--- src/rtl/dff_bank_universal.sv ---
// dff_bank_universal: WIDTH-bit D flip-flop bank with hold/shift-right/shift-left/load modes.
// Define DFF_BANK_UNIVERSAL_ROTATE_EN to turn both shifts into rotates.
module dff_bank_universal #(
    parameter int WIDTH = 4,
    parameter logic [WIDTH-1:0] RESET_VALUE = {WIDTH{1'b0}}
) (
    input  logic             input_clock1_1,
    input  logic             input_reset1_2,
    input  logic             input_enable_3,
    input  logic [1:0]       input_mode_4,
    input  logic [WIDTH-1:0] input_data_5,
    input  logic             input_serial_msb_6,
    input  logic             input_serial_lsb_7,
    output logic [WIDTH-1:0] output_q_8,
    output logic [WIDTH-1:0] output_qn_9,
    output logic             output_shift_out_10,
    output logic             output_changed_11
);
`ifdef DFF_BANK_UNIVERSAL_ROTATE_EN
    localparam logic ROTATE = 1'b1;
`else
    localparam logic ROTATE = 1'b0;
`endif
    logic [WIDTH-1:0] q_q = RESET_VALUE;
    logic             shift_out_q = 1'b0;
    logic             changed_q = 1'b0;
    logic [WIDTH-1:0] q_d, shr, shl;
    logic             shift_out_d, changed_d, fill_r, fill_l;
    // Single-bit overwrite after the shift keeps WIDTH=1 legal without a slice.
    always_comb begin
        fill_r = ROTATE ? q_q[0] : input_serial_msb_6;
        fill_l = ROTATE ? q_q[WIDTH-1] : input_serial_lsb_7;
        shr = q_q >> 1;
        shr[WIDTH-1] = fill_r;
        shl = q_q << 1;
        shl[0] = fill_l;
        q_d = !input_enable_3       ? q_q :
              input_mode_4 == 2'b01 ? shr :
              input_mode_4 == 2'b10 ? shl :
              input_mode_4 == 2'b11 ? input_data_5 : q_q;
        shift_out_d = !input_enable_3       ? shift_out_q :
                      input_mode_4 == 2'b01 ? q_q[0] :
                      input_mode_4 == 2'b10 ? q_q[WIDTH-1] : shift_out_q;
        changed_d = q_d != q_q;
    end
    always_ff @(posedge input_clock1_1) begin
        if (input_reset1_2) begin
            q_q <= RESET_VALUE;
            shift_out_q <= 1'b0;
            changed_q <= 1'b0;
        end else begin
            q_q <= q_d;
            shift_out_q <= shift_out_d;
            changed_q <= changed_d;
        end
    end
    assign output_q_8 = q_q;
    assign output_qn_9 = ~q_q;
    assign output_shift_out_10 = shift_out_q;
    assign output_changed_11 = changed_q;
endmodule

--- config.mk ---
export PLATFORM = ihp-sg13g2
export DESIGN_NAME = dff_bank_universal
export DESIGN_NICKNAME = d
export VERILOG_FILES = /design/src/rtl/dff_bank_universal.sv
export SDC_FILE = /design/constraint.sdc
export NUM_CORES = 1
export LEC_CHECK = 0
export BUFFER_PORTS_ARGS = -buffer_cell sg13g2_buf_1
export CAP_MARGIN = 20
export CORE_AREA = 18 18 81 84
export DETAILED_ROUTE_END_ITERATION = 12
export DIE_AREA = 0 0 99 102
export MAX_ROUTING_LAYER = Metal4
export PLACE_DENSITY = 0.47
export SKIP_LAST_GASP = 1
export SYNTH_ARGS = -nofsm -noshare
export SYNTH_HDL_FRONTEND = slang
export SYNTH_SLANG_ARGS = --single-unit
--- constraint.sdc ---
create_clock -name input_clock1_1 -period 0.9 [get_ports input_clock1_1]
set_input_delay 0.09 -clock input_clock1_1 [delete_from_list [all_inputs] [get_ports input_clock1_1]]
set_output_delay 0.09 -clock input_clock1_1 [all_outputs]
set_load 0.02 [all_outputs]
Word level (Yosys, flattened, before mapping)
Index checks and enable logic that the tools add are counted.

word-level totals
  register bits after elaboration = 6
  input port bits = 11
  word-level logic and storage cells = 16
  output and inout port bits = 10

cells by class
  mux-type cells = 6
  equality and inequality tests = 4
  reduce and logical (&&, ||, !) cells = 2
  bitwise logic cells = 1

operators with widths
  operator                                       count
  two-way mux 4 bit                              4
  == test 2 bit, second input constant           2
  inequality test 4 bit                          1
  NOT 4 bit                                      1
  == test 2 x 1 -> 1 bit, second input constant  1
  two-way mux 1 bit                              2
  AND reduction 2 bit                            1
  nonzero test 2 bit                             1

Longest topological paths before layout
Gate-level depths: netlist of run 1.

  word-level depth = 6
  depth in mapped cells = 7
  gate-level depth less buffers = 5

==> results of run 1 <==
==> final cells by class <==
cell class,count,area share (%)
multi-input cells,56,44.88
repair buffers,40,24.42
flip-flops and latches,6,22.65
tie cells,6,3.274
clock buffers,4,2.592
inverters,5,2.183
==> per-stage QoR <==
stage	hold slack, ns	util, %	std cells	setup slack, ns
after floorplan	0.1457	-	77	0.01836
after global placement	0.2997	31.27	111	-0.06361
after detailed placement	0.3004	31.27	111	-0.06720
after CTS	0.1444	32.22	115	0.0009382
after global routing	0.1494	33.17	117	-0.03225
final	0.1409	33.17	117	0.01380
==> sequential cells by signal, indices dropped and copies added, names as in the netlist <==
| name | cells |
|---|---|
| output_changed_11 | 1 |
| output_q_8 | 4 |
| output_shift_out_10 | 1 |
==> synthesized netlist by cell type (2+ instances only) <==
| cell | instances | share of area, % |
|---|---|---|
| o21ai_1 | 9 | 8.1 |
| nand2b_1 | 7 | 6.3 |
| nor2_1 | 7 | 5.1 |
| a21oi_1 | 6 | 5.4 |
| dfrbpq_1 | 6 | 29 |
| a221oi_1 | 5 | 7.2 |
| inv_1 | 5 | 2.7 |
| nor2b_1 | 4 | 3.6 |
| nand2_1 | 3 | 2.2 |
| a21o_1 | 2 | 2.5 |
| buf_4 | 2 | 2.9 |
| nand3_1 | 2 | 1.8 |
| nand4_1 | 2 | 2.2 |
==> routing by layer <==
metal / vias to the layer above / GRT usage, % / routed length (um)
Metal1: 346 / - / -
Metal2: 269 / 8.322 / 1316
Metal3: 5 / 5.314 / 1042
Metal4: 0 / 0 / 23
Metal5: - / - / 0
==> cell families (layout without fill, tap and decap cells) <==
logic type	count (synthesis)	count (layout)	synth area share, %
AO/OA/AOI/OAI	24	24	25.86
AND/OR/NAND/NOR	30	30	28.21
buffers and inverters	9	49	12.48
multiplexers	1	1	1.989
flip-flops	6	6	29.30
other	1	6	0.7234
XOR/XNOR	1	1	1.447
==> what timing repair did <==
action,CTS,global route
resized for setup,2,5
pin swaps,0,5
gates cloned,0,0
hold buffers,0,0
endpoints found under the setup margin,1,3
setup buffers,0,2
==> report_power, final <==
part	switching [mW]	internal, mW	total [mW]
logic	0.113	0.0923	0.205
clock network	0.0600	0.0778	0.138
registers	0.0148	0.388	0.403
==> worst min path at each step <==
| stage | endpoint | from | slack (ns) | depth (start not counted) |
|---|---|---|---|---|
| 6_report | output_shift_out_10$_SDFFE_PP0P_ | input_enable_3 | 0.14 | 2 |
| 5_1_grt | output_shift_out_10$_SDFFE_PP0P_ | input_enable_3 | 0.15 | 2 |
| 4_1_cts | output_shift_out_10$_SDFFE_PP0P_ | input_enable_3 | 0.14 | 2 |
| 3_5_place_dp | output_shift_out_10$_SDFFE_PP0P_ | input_enable_3 | 0.30 | 2 |
| 3_3_place_gp | output_shift_out_10$_SDFFE_PP0P_ | input_enable_3 | 0.30 | 2 |
| 2_1_floorplan | output_q_8[2]$_SDFF_PP0_ | input_reset1_2 | 0.15 | 1 |
==> impl_metrics.py, run 1 <==
metrics = {
    "cells_and_area": {
        "final_cell_mix": "buf_1, o21ai_1, nand2b_1, nor2_1, tiehi",
        "nets": 129,
        "num-fill-cells": 295,
        "multi_input_area_um2": 596.9,
        "final_common_cell": "buf_1",
        "seq_area_um2": 301.2,
        "drive_gt1_share_pct": 15.38,
        "design_area_um2": 1330,
        "n_antenna_cell": 0,
        "areaGrowthSynthToFinish_pct": 32.55,
    },
    "worst_setup_path": {
        "critPathMostFrequentCell": "a221oi_1",
        "crit_end": "output_changed_11$_SDFF_PP0_",
        "crit_slowest_cell": "dfrbpq_2",
        "worstPathArrival_ns": 0.91,
        "reg2regPathDepth": 6,
        "worstReg2RegStart": "output_q_8[2]$_SDFF_PP0_",
        "crit_fanout": 5,
        "critPathTopFamily": "compound AO/OA/AOI/OAI gates",
        "worst-path-buf-inv": 2,
        "critPathLaunchType": "register",
        "worstPathRequired_ns": 0.93,
        "endpoint_kind": "register",
        "worstSetupPathDepth": 6,
        "timing_worst_setup_path_type": "reg2reg",
        "cp_slowest_stage_delay_ns": 0.21,
        "r2r-end": "output_changed_11$_SDFF_PP0_",
        "crit_start": "output_q_8[2]$_SDFF_PP0_",
        "worstPathCellList": "buf_8 -> buf_1 -> a221oi_1 -> a221oi_1 -> nand2b_1 -> a21oi_2",
        "r2r_slack_ns": 0.01,
    },
    "floorplan": {
        "dieArea_um2": 10100,
        "start_util_pct": 25.02,
        "io_pins": 21,
        "die_w_um": 99,
        "core_area_um2": 4010,
        "nWellTaps": 0,
        "die_h_um": 102,
        "row_count": 17,
    },
    "drt": {
        "wl_per_cell_um": 20.36,
        "remaining_drc_errors": 0,
        "wl_um": 2382,
        "via_per_inst": 5.299,
        "vias": 620,
        "drtIter0Drc": 24,
        "ant_nets": 0,
        "firstDrtPassIters": 4,
    },
    "sta": {
        "worst_slew_pin_slew_ns": 0.1556,
        "fin_skew_ns": 0.001493,
        "slew_violations": 0,
        "relSlewSlack_pct": 93.79,
        "drv_fanout": 0,
        "finalHoldViolations": 0,
        "layout_min_cycle_time_ns": 0.8862,
        "fin_crit_sh_pct": 98.47,
        "setup_tns_ns": 0,
        "timing.fmax_mhz": 1128,
        "grt_setup_unrepaired": "yes",
        "setup_viol": 0,
    },
    "yosys": {
        "yosys_register_bits": 6,
        "synth_ff_type": "dfrbpq_1",
        "synth_area_um2": 1003,
        "yosysUniqueCellTypes": 25,
        "syn_inst": 72,
        "synth.yosys.warnings": 1,
        "ys_seq_area_share_pct": 29.30,
        "syn_avg_cell_area_um2": 13.94,
    },
    "placement": {
        "place.gp.congestion": 0.6032,
        "port-buffer-count": 20,
        "dp_hpwl_um": 2039,
        "place_area_um2": 1254,
    },
    "clock_tree": {
        "numCtsBuffers": 3,
        "clock_sink_count": 6,
        "cts_tree": "built",
        "clk_pin_slew_ns": 0.04,
        "clockBufferDepth": 2,
        "cts-root-buf": "buf_2",
        "htree_num_levels": 1,
        "clk_latency_ns": 0.14,
    },
    "global_route": {
        "first_global_vias": 613,
        "antenna_found_initial": 0,
        "grt_max_degree": 9,
        "gr-total-overflow": 0,
        "grt_pass1_wl_um": 3715,
        "grtUsageTotal_pct": 4.608,
    },
    "min_path": {
        "hold_path.class": "in2reg",
    },
    "power_and_ir_drop": {
        "power.density_nw_per_um2": 560.7,
        "total_power_mw": 0.7457,
        "peakVddDrop_v": 0.005399,
        "leakage_nw": 167.6,
    },
    "run_status": {
        "outcome": "completed",
    },
    "job": {
        "drv_cap": 0,
    },
}
(Power assumes the default switching activity.)
==> run 2: changes to the inputs <==
--- a/config.mk
+++ b/config.mk
@@ -12,6 +12,7 @@
 export DIE_AREA = 0 0 99 102
 export MAX_ROUTING_LAYER = Metal4
 export PLACE_DENSITY = 0.47
+export REMOVE_ABC_BUFFERS = 1
 export SKIP_LAST_GASP = 1
 export SYNTH_ARGS = -nofsm -noshare
 export SYNTH_HDL_FRONTEND = slang
==> impl_metrics.py, run 2 (synthesis gave the netlist of run 1 again) <==
metrics = {
    "drt": {
        "wl_um": 2428,
        "metal2Wirelength_um": 1343,
        "via_per_inst": 5.271,
        "firstDrtPassIters": 4,
        "wl_per_cell_um": 20.58,
        "ant_nets": 0,
        "drtIter0Drc": 45,
        "vias": 622,
        "metal4WireLength_um": 22,
        "remaining_drc_errors": 0,
        "wl_metal3_um": 1063,
    },
    "run_status": {
        "outcome": "completed",
    },
    "worst_setup_path": {
        "timing_worst_setup_path_type": "reg2reg",
        "crit_start": "output_q_8[2]$_SDFF_PP0_",
        "worst-path-buf-inv": 1,
        "worstReg2RegStart": "output_q_8[2]$_SDFF_PP0_",
        "r2r_slack_ns": 0.05,
        "critPathTopFamily": "compound AO/OA/AOI/OAI gates",
        "worstPathRequired_ns": 0.92,
        "worstPathCellList": "buf_8 -> nor2_1 -> a221oi_1 -> a221oi_1 -> nand2b_1 -> a21oi_1",
        "crit_fanout": 8,
        "critPathLaunchType": "register",
        "crit_end": "output_changed_11$_SDFF_PP0_",
        "endpoint_kind": "register",
        "cp_slowest_stage_delay_ns": 0.20,
        "reg2regPathDepth": 6,
        "crit_slowest_cell": "dfrbpq_2",
        "worstSetupPathDepth": 6,
        "critPathMostFrequentCell": "a221oi_1",
        "r2r-end": "output_changed_11$_SDFF_PP0_",
        "worstPathArrival_ns": 0.87,
    },
    "cells_and_area": {
        "drive_gt1_share_pct": 15.25,
        "final_common_cell": "buf_1",
        "final_cell_mix": "buf_1, o21ai_1, nand2b_1, nor2_1",
        "utilization_pct": 32.99,
        "n_antenna_cell": 0,
        "nets": 131,
        "largest_reg_flops": 4,
        "areaGrowthSynthToFinish_pct": 31.83,
    },
    "clock_tree": {
        "cts_tree": "built",
        "clock_sink_count": 6,
        "htree_num_levels": 1,
        "cts-root-buf": "buf_2",
        "clk_pin_slew_ns": 0.04,
        "clk_latency_ns": 0.14,
        "clockBufferDepth": 2,
        "numCtsBuffers": 3,
    },
    "floorplan": {
        "core_area_um2": 4010,
        "start_util_pct": 25.02,
        "nWellTaps": 0,
        "die_w_um": 99,
        "row_count": 17,
        "die_h_um": 102,
        "io_pins": 21,
        "dieArea_um2": 10100,
    },
    "sta": {
        "setup_tns_ns": 0,
        "worst_slew_pin_slew_ns": 0.1566,
        "finalHoldViolations": 0,
        "drv_fanout": 0,
        "fin_skew_ns": 0.004033,
        "setup_viol": 0,
        "relSlewSlack_pct": 93.76,
        "layout_min_cycle_time_ns": 0.8461,
        "fin_crit_sh_pct": 94.01,
        "slew_violations": 0,
        "whs_ns": 0.1506,
        "timing.fmax_mhz": 1182,
        "setup_slack_ns": 0.05389,
        "grt_setup_unrepaired": "yes",
    },
    "job": {
        "drv_cap": 0,
    },
    "global_route": {
        "grt_pass1_wl_um": 3938,
        "antenna_found_initial": 0,
        "grt_max_degree": 9,
        "gr-total-overflow": 0,
        "first_global_vias": 670,
        "grtUsageTotal_pct": 4.939,
    },
    "power_and_ir_drop": {
        "total_power_mw": 0.7286,
        "power.density_nw_per_um2": 550.8,
        "peakVddDrop_v": 0.003508,
        "leakage_nw": 169.2,
    },
    "placement": {
        "dp_hpwl_um": 2082,
        "place_ws_ns": -0.06343,
        "place.gp.congestion": 0.6605,
        "port-buffer-count": 20,
    },
    "min_path": {
        "hold_path.class": "in2reg",
    },
}
[run 2: changes by cell type in the layout (fill, tap and decap cells not counted), sizes merged]
cell	change
buf	+1
[run 2: how the worst min path moves through the flow]
stage	from	to	slack [ns]	cells after the start
after global placement	input_reset1_2	output_q_8[0]$_SDFF_PP0_	0.30	2
final	input_reset1_2	output_q_8[0]$_SDFF_PP0_	0.15	2
after CTS	input_reset1_2	output_q_8[0]$_SDFF_PP0_	0.14	2
after floorplan	input_reset1_2	output_q_8[1]$_SDFF_PP0_	0.15	1
after global routing	input_reset1_2	output_q_8[0]$_SDFF_PP0_	0.14	2
after detailed placement	input_reset1_2	output_q_8[0]$_SDFF_PP0_	0.30	2
[run 2: cell type report]
cell class,instances,area (um^2)
Multi-Input combinational cell,56,596.9
Sequential cell,6,301.2
Clock buffer,3,27.22
Timing Repair Buffer,42,326.6
Fill cell,290,2687
Tie cell,6,43.55
Inverter,5,27.22
[run 2: repair_timing]
action	4_1_cts	5_1_grt
pin swaps	0	3
setup buffers	0	0
endpoints found under the setup margin	1	4
hold buffers	0	0
resized for setup	1	9
[run 2: report_power, final]
part           internal (mW)  total [mW]  switching (mW)
Combinational         0.0914       0.203           0.111
Sequential             0.388       0.401          0.0131
Clock                 0.0654       0.125          0.0594
[run 2: layer usage]
layer	part of all wire [%]	up-vias	track usage, %
Metal5	0	-	-
Metal4	0.91	0	0
Metal3	44	6	5.686
Metal2	55	263	8.933
Metal1	-	353	-
[run 2: worst reg2reg max path: stages (launching register included)]
cell and delay [ns]:
dfrbpq_2 0.20, buf_8 0.09, nor2_1 0.10, a221oi_1 0.09
a221oi_1 0.09, nand2b_1 0.10, a21oi_1 0.05
[run 2: stage by stage]
step	cells	cell area, um^2
detailed placement	115	1252
CTS	118	1281
floorplan	73	941.7
global route	118	1323
finish	118	1323
global placement	115	1252
==> run 3: changes to the inputs <==
--- a/config.mk
+++ b/config.mk
@@ -7,12 +7,11 @@
 export LEC_CHECK = 0
 export BUFFER_PORTS_ARGS = -buffer_cell sg13g2_buf_1
 export CAP_MARGIN = 20
-export CORE_AREA = 18 18 81 84
+export CORE_AREA = 20 20 83 86
 export DETAILED_ROUTE_END_ITERATION = 12
-export DIE_AREA = 0 0 99 102
+export DIE_AREA = 0 0 103 106
 export MAX_ROUTING_LAYER = Metal4
 export PLACE_DENSITY = 0.47
-export REMOVE_ABC_BUFFERS = 1
 export SKIP_LAST_GASP = 1
 export SYNTH_ARGS = -nofsm -noshare
 export SYNTH_HDL_FRONTEND = slang
==> impl_metrics.py, run 3 (synthesis gave the netlist of run 1 again) <==
metrics = {
    "run_status": {
        "outcome": "completed",
    },
    "clock_tree": {
        "cts_tree": "built",
        "clockBufferDepth": 2,
        "numCtsBuffers": 3,
        "clk_latency_ns": 0.15,
        "clk_pin_slew_ns": 0.04,
        "htree_num_levels": 1,
        "cts-root-buf": "buf_2",
        "clock_sink_count": 6,
    },
    "sta": {
        "slew_violations": 0,
        "setup_viol": 0,
        "whs_ns": 0.1273,
        "fin_skew_ns": 0.004588,
        "timing.fmax_mhz": 1155,
        "layout_min_cycle_time_ns": 0.8657,
        "finalHoldViolations": 0,
        "fin_crit_sh_pct": 96.19,
        "grt_setup_unrepaired": "yes",
        "drv_fanout": 0,
        "relSlewSlack_pct": 94.21,
        "worst_slew_pin_slew_ns": 0.1452,
        "setup_tns_ns": 0,
    },
    "placement": {
        "dp_cells": 110,
        "dp_hpwl_um": 2058,
        "port-buffer-count": 20,
        "place.gp.congestion": 0.6174,
    },
    "worst_setup_path": {
        "worstPathArrival_ns": 0.89,
        "critPathLaunchType": "register",
        "endpoint_kind": "register",
        "crit_start": "output_q_8[2]$_SDFF_PP0_",
        "crit_fanout": 6,
        "worstReg2RegStart": "output_q_8[2]$_SDFF_PP0_",
        "worstPathRequired_ns": 0.93,
        "timing_worst_setup_path_type": "reg2reg",
    },
    "power_and_ir_drop": {
        "total_power_mw": 0.7393,
        "power.density_nw_per_um2": 569.9,
        "peakVddDrop_v": 0.002173,
        "leakage_nw": 157.1,
    },
    "cells_and_area": {
        "nets": 128,
        "largest_reg_flops": 4,
        "final_common_cell": "buf_1",
        "areaGrowthSynthToFinish_pct": 29.30,
        "drive_gt1_share_pct": 16.38,
        "stdcell_count": 116,
        "n_antenna_cell": 0,
        "num-fill-cells": 264,
        "final_cell_mix": "buf_1, o21ai_1, nand2b_1, buf_2",
    },
    "global_route": {
        "antenna_found_initial": 0,
        "gr-total-overflow": 0,
        "grt_max_degree": 9,
        "grtUsageTotal_pct": 4.616,
        "grt_pass1_wl_um": 3938,
        "first_global_vias": 638,
    },
    "floorplan": {
        "die_h_um": 106,
        "start_util_pct": 26.59,
        "nWellTaps": 0,
        "row_count": 16,
        "die_w_um": 103,
        "core_area_um2": 3774,
        "dieArea_um2": 10920,
        "io_pins": 21,
    },
    "min_path": {
        "min_from": "input_enable_3",
        "hold_path.class": "in2reg",
    },
    "drt": {
        "vias": 626,
        "wl_per_cell_um": 20.75,
        "remaining_drc_errors": 0,
        "via_per_inst": 5.397,
        "firstDrtPassIters": 4,
        "wl_um": 2407,
        "drtIter0Drc": 29,
        "ant_nets": 0,
    },
    "job": {
        "drv_cap": 0,
    },
}
-- run 3: timing repair --
action,in CTS,in global routing
setup buffers,0,2
hold buffers,0,0
endpoints found under the setup margin,1,2
resized for setup,1,6
pin swaps,0,5
-- run 3: final timing paths --
| kind | cells after the start | slack (ns) | end |
|---|---|---|---|
| setup / recovery | 6 | 0.03 | output_changed_11$_SDFF_PP0_ |
| hold / removal | 2 | 0.13 | output_shift_out_10$_SDFFE_PP0P_ |
| setup reg to reg | 6 | 0.03 | output_changed_11$_SDFF_PP0_ |
| hold reg to reg | 3 | 0.35 | output_shift_out_10$_SDFFE_PP0P_ |
-- run 3: power by group --
part,internal [mW],total [mW],switching [mW]
Sequential,0.388,0.402,0.0147
Clock,0.0779,0.142,0.0637
Combinational,0.0866,0.195,0.109
-- run 3: worst max-delay path, cell delays in order, from the launching register on --
cell	delay, ns
dfrbpq_2	0.22
buf_2	0.10
inv_2	0.03
a22oi_1	0.11
nor2_2	0.07
nor4_2	0.14
a21oi_1	0.08
-- run 3: through the flow --
stage               setup WS (ns)  util [%]  cell area, um^2
global placement         0.002173     32.69             1234
finish                    0.03432     34.38             1297
CTS                      0.002583     33.65             1270
detailed placement      -0.009198     32.69             1234
floorplan                 0.01836         -             1043
global route             -0.04745     34.38             1297
-- run 3: layout make-up --
| class | instances | area [um^2] | share of cell area (%) |
|---|---|---|---|
| Sequential cell | 6 | 301.2 | 23.22 |
| Multi-Input combinational cell | 56 | 580.6 | 44.76 |
| Timing Repair Buffer | 39 | 306.6 | 23.64 |
| Tie cell | 6 | 43.55 | 3.357 |
| Inverter | 5 | 30.84 | 2.378 |
| Clock buffer | 4 | 34.47 | 2.657 |
-- run 3: routing by layer --
metal   wire length [um]  share of wire (%)  GRT usage (%)  up-vias
Metal4                18               0.75              0        0
Metal5                 0                  0              -        -
Metal1                 -                  -              -      342
Metal2              1337                 56          8.874      278
Metal3              1051                 44          4.872        6
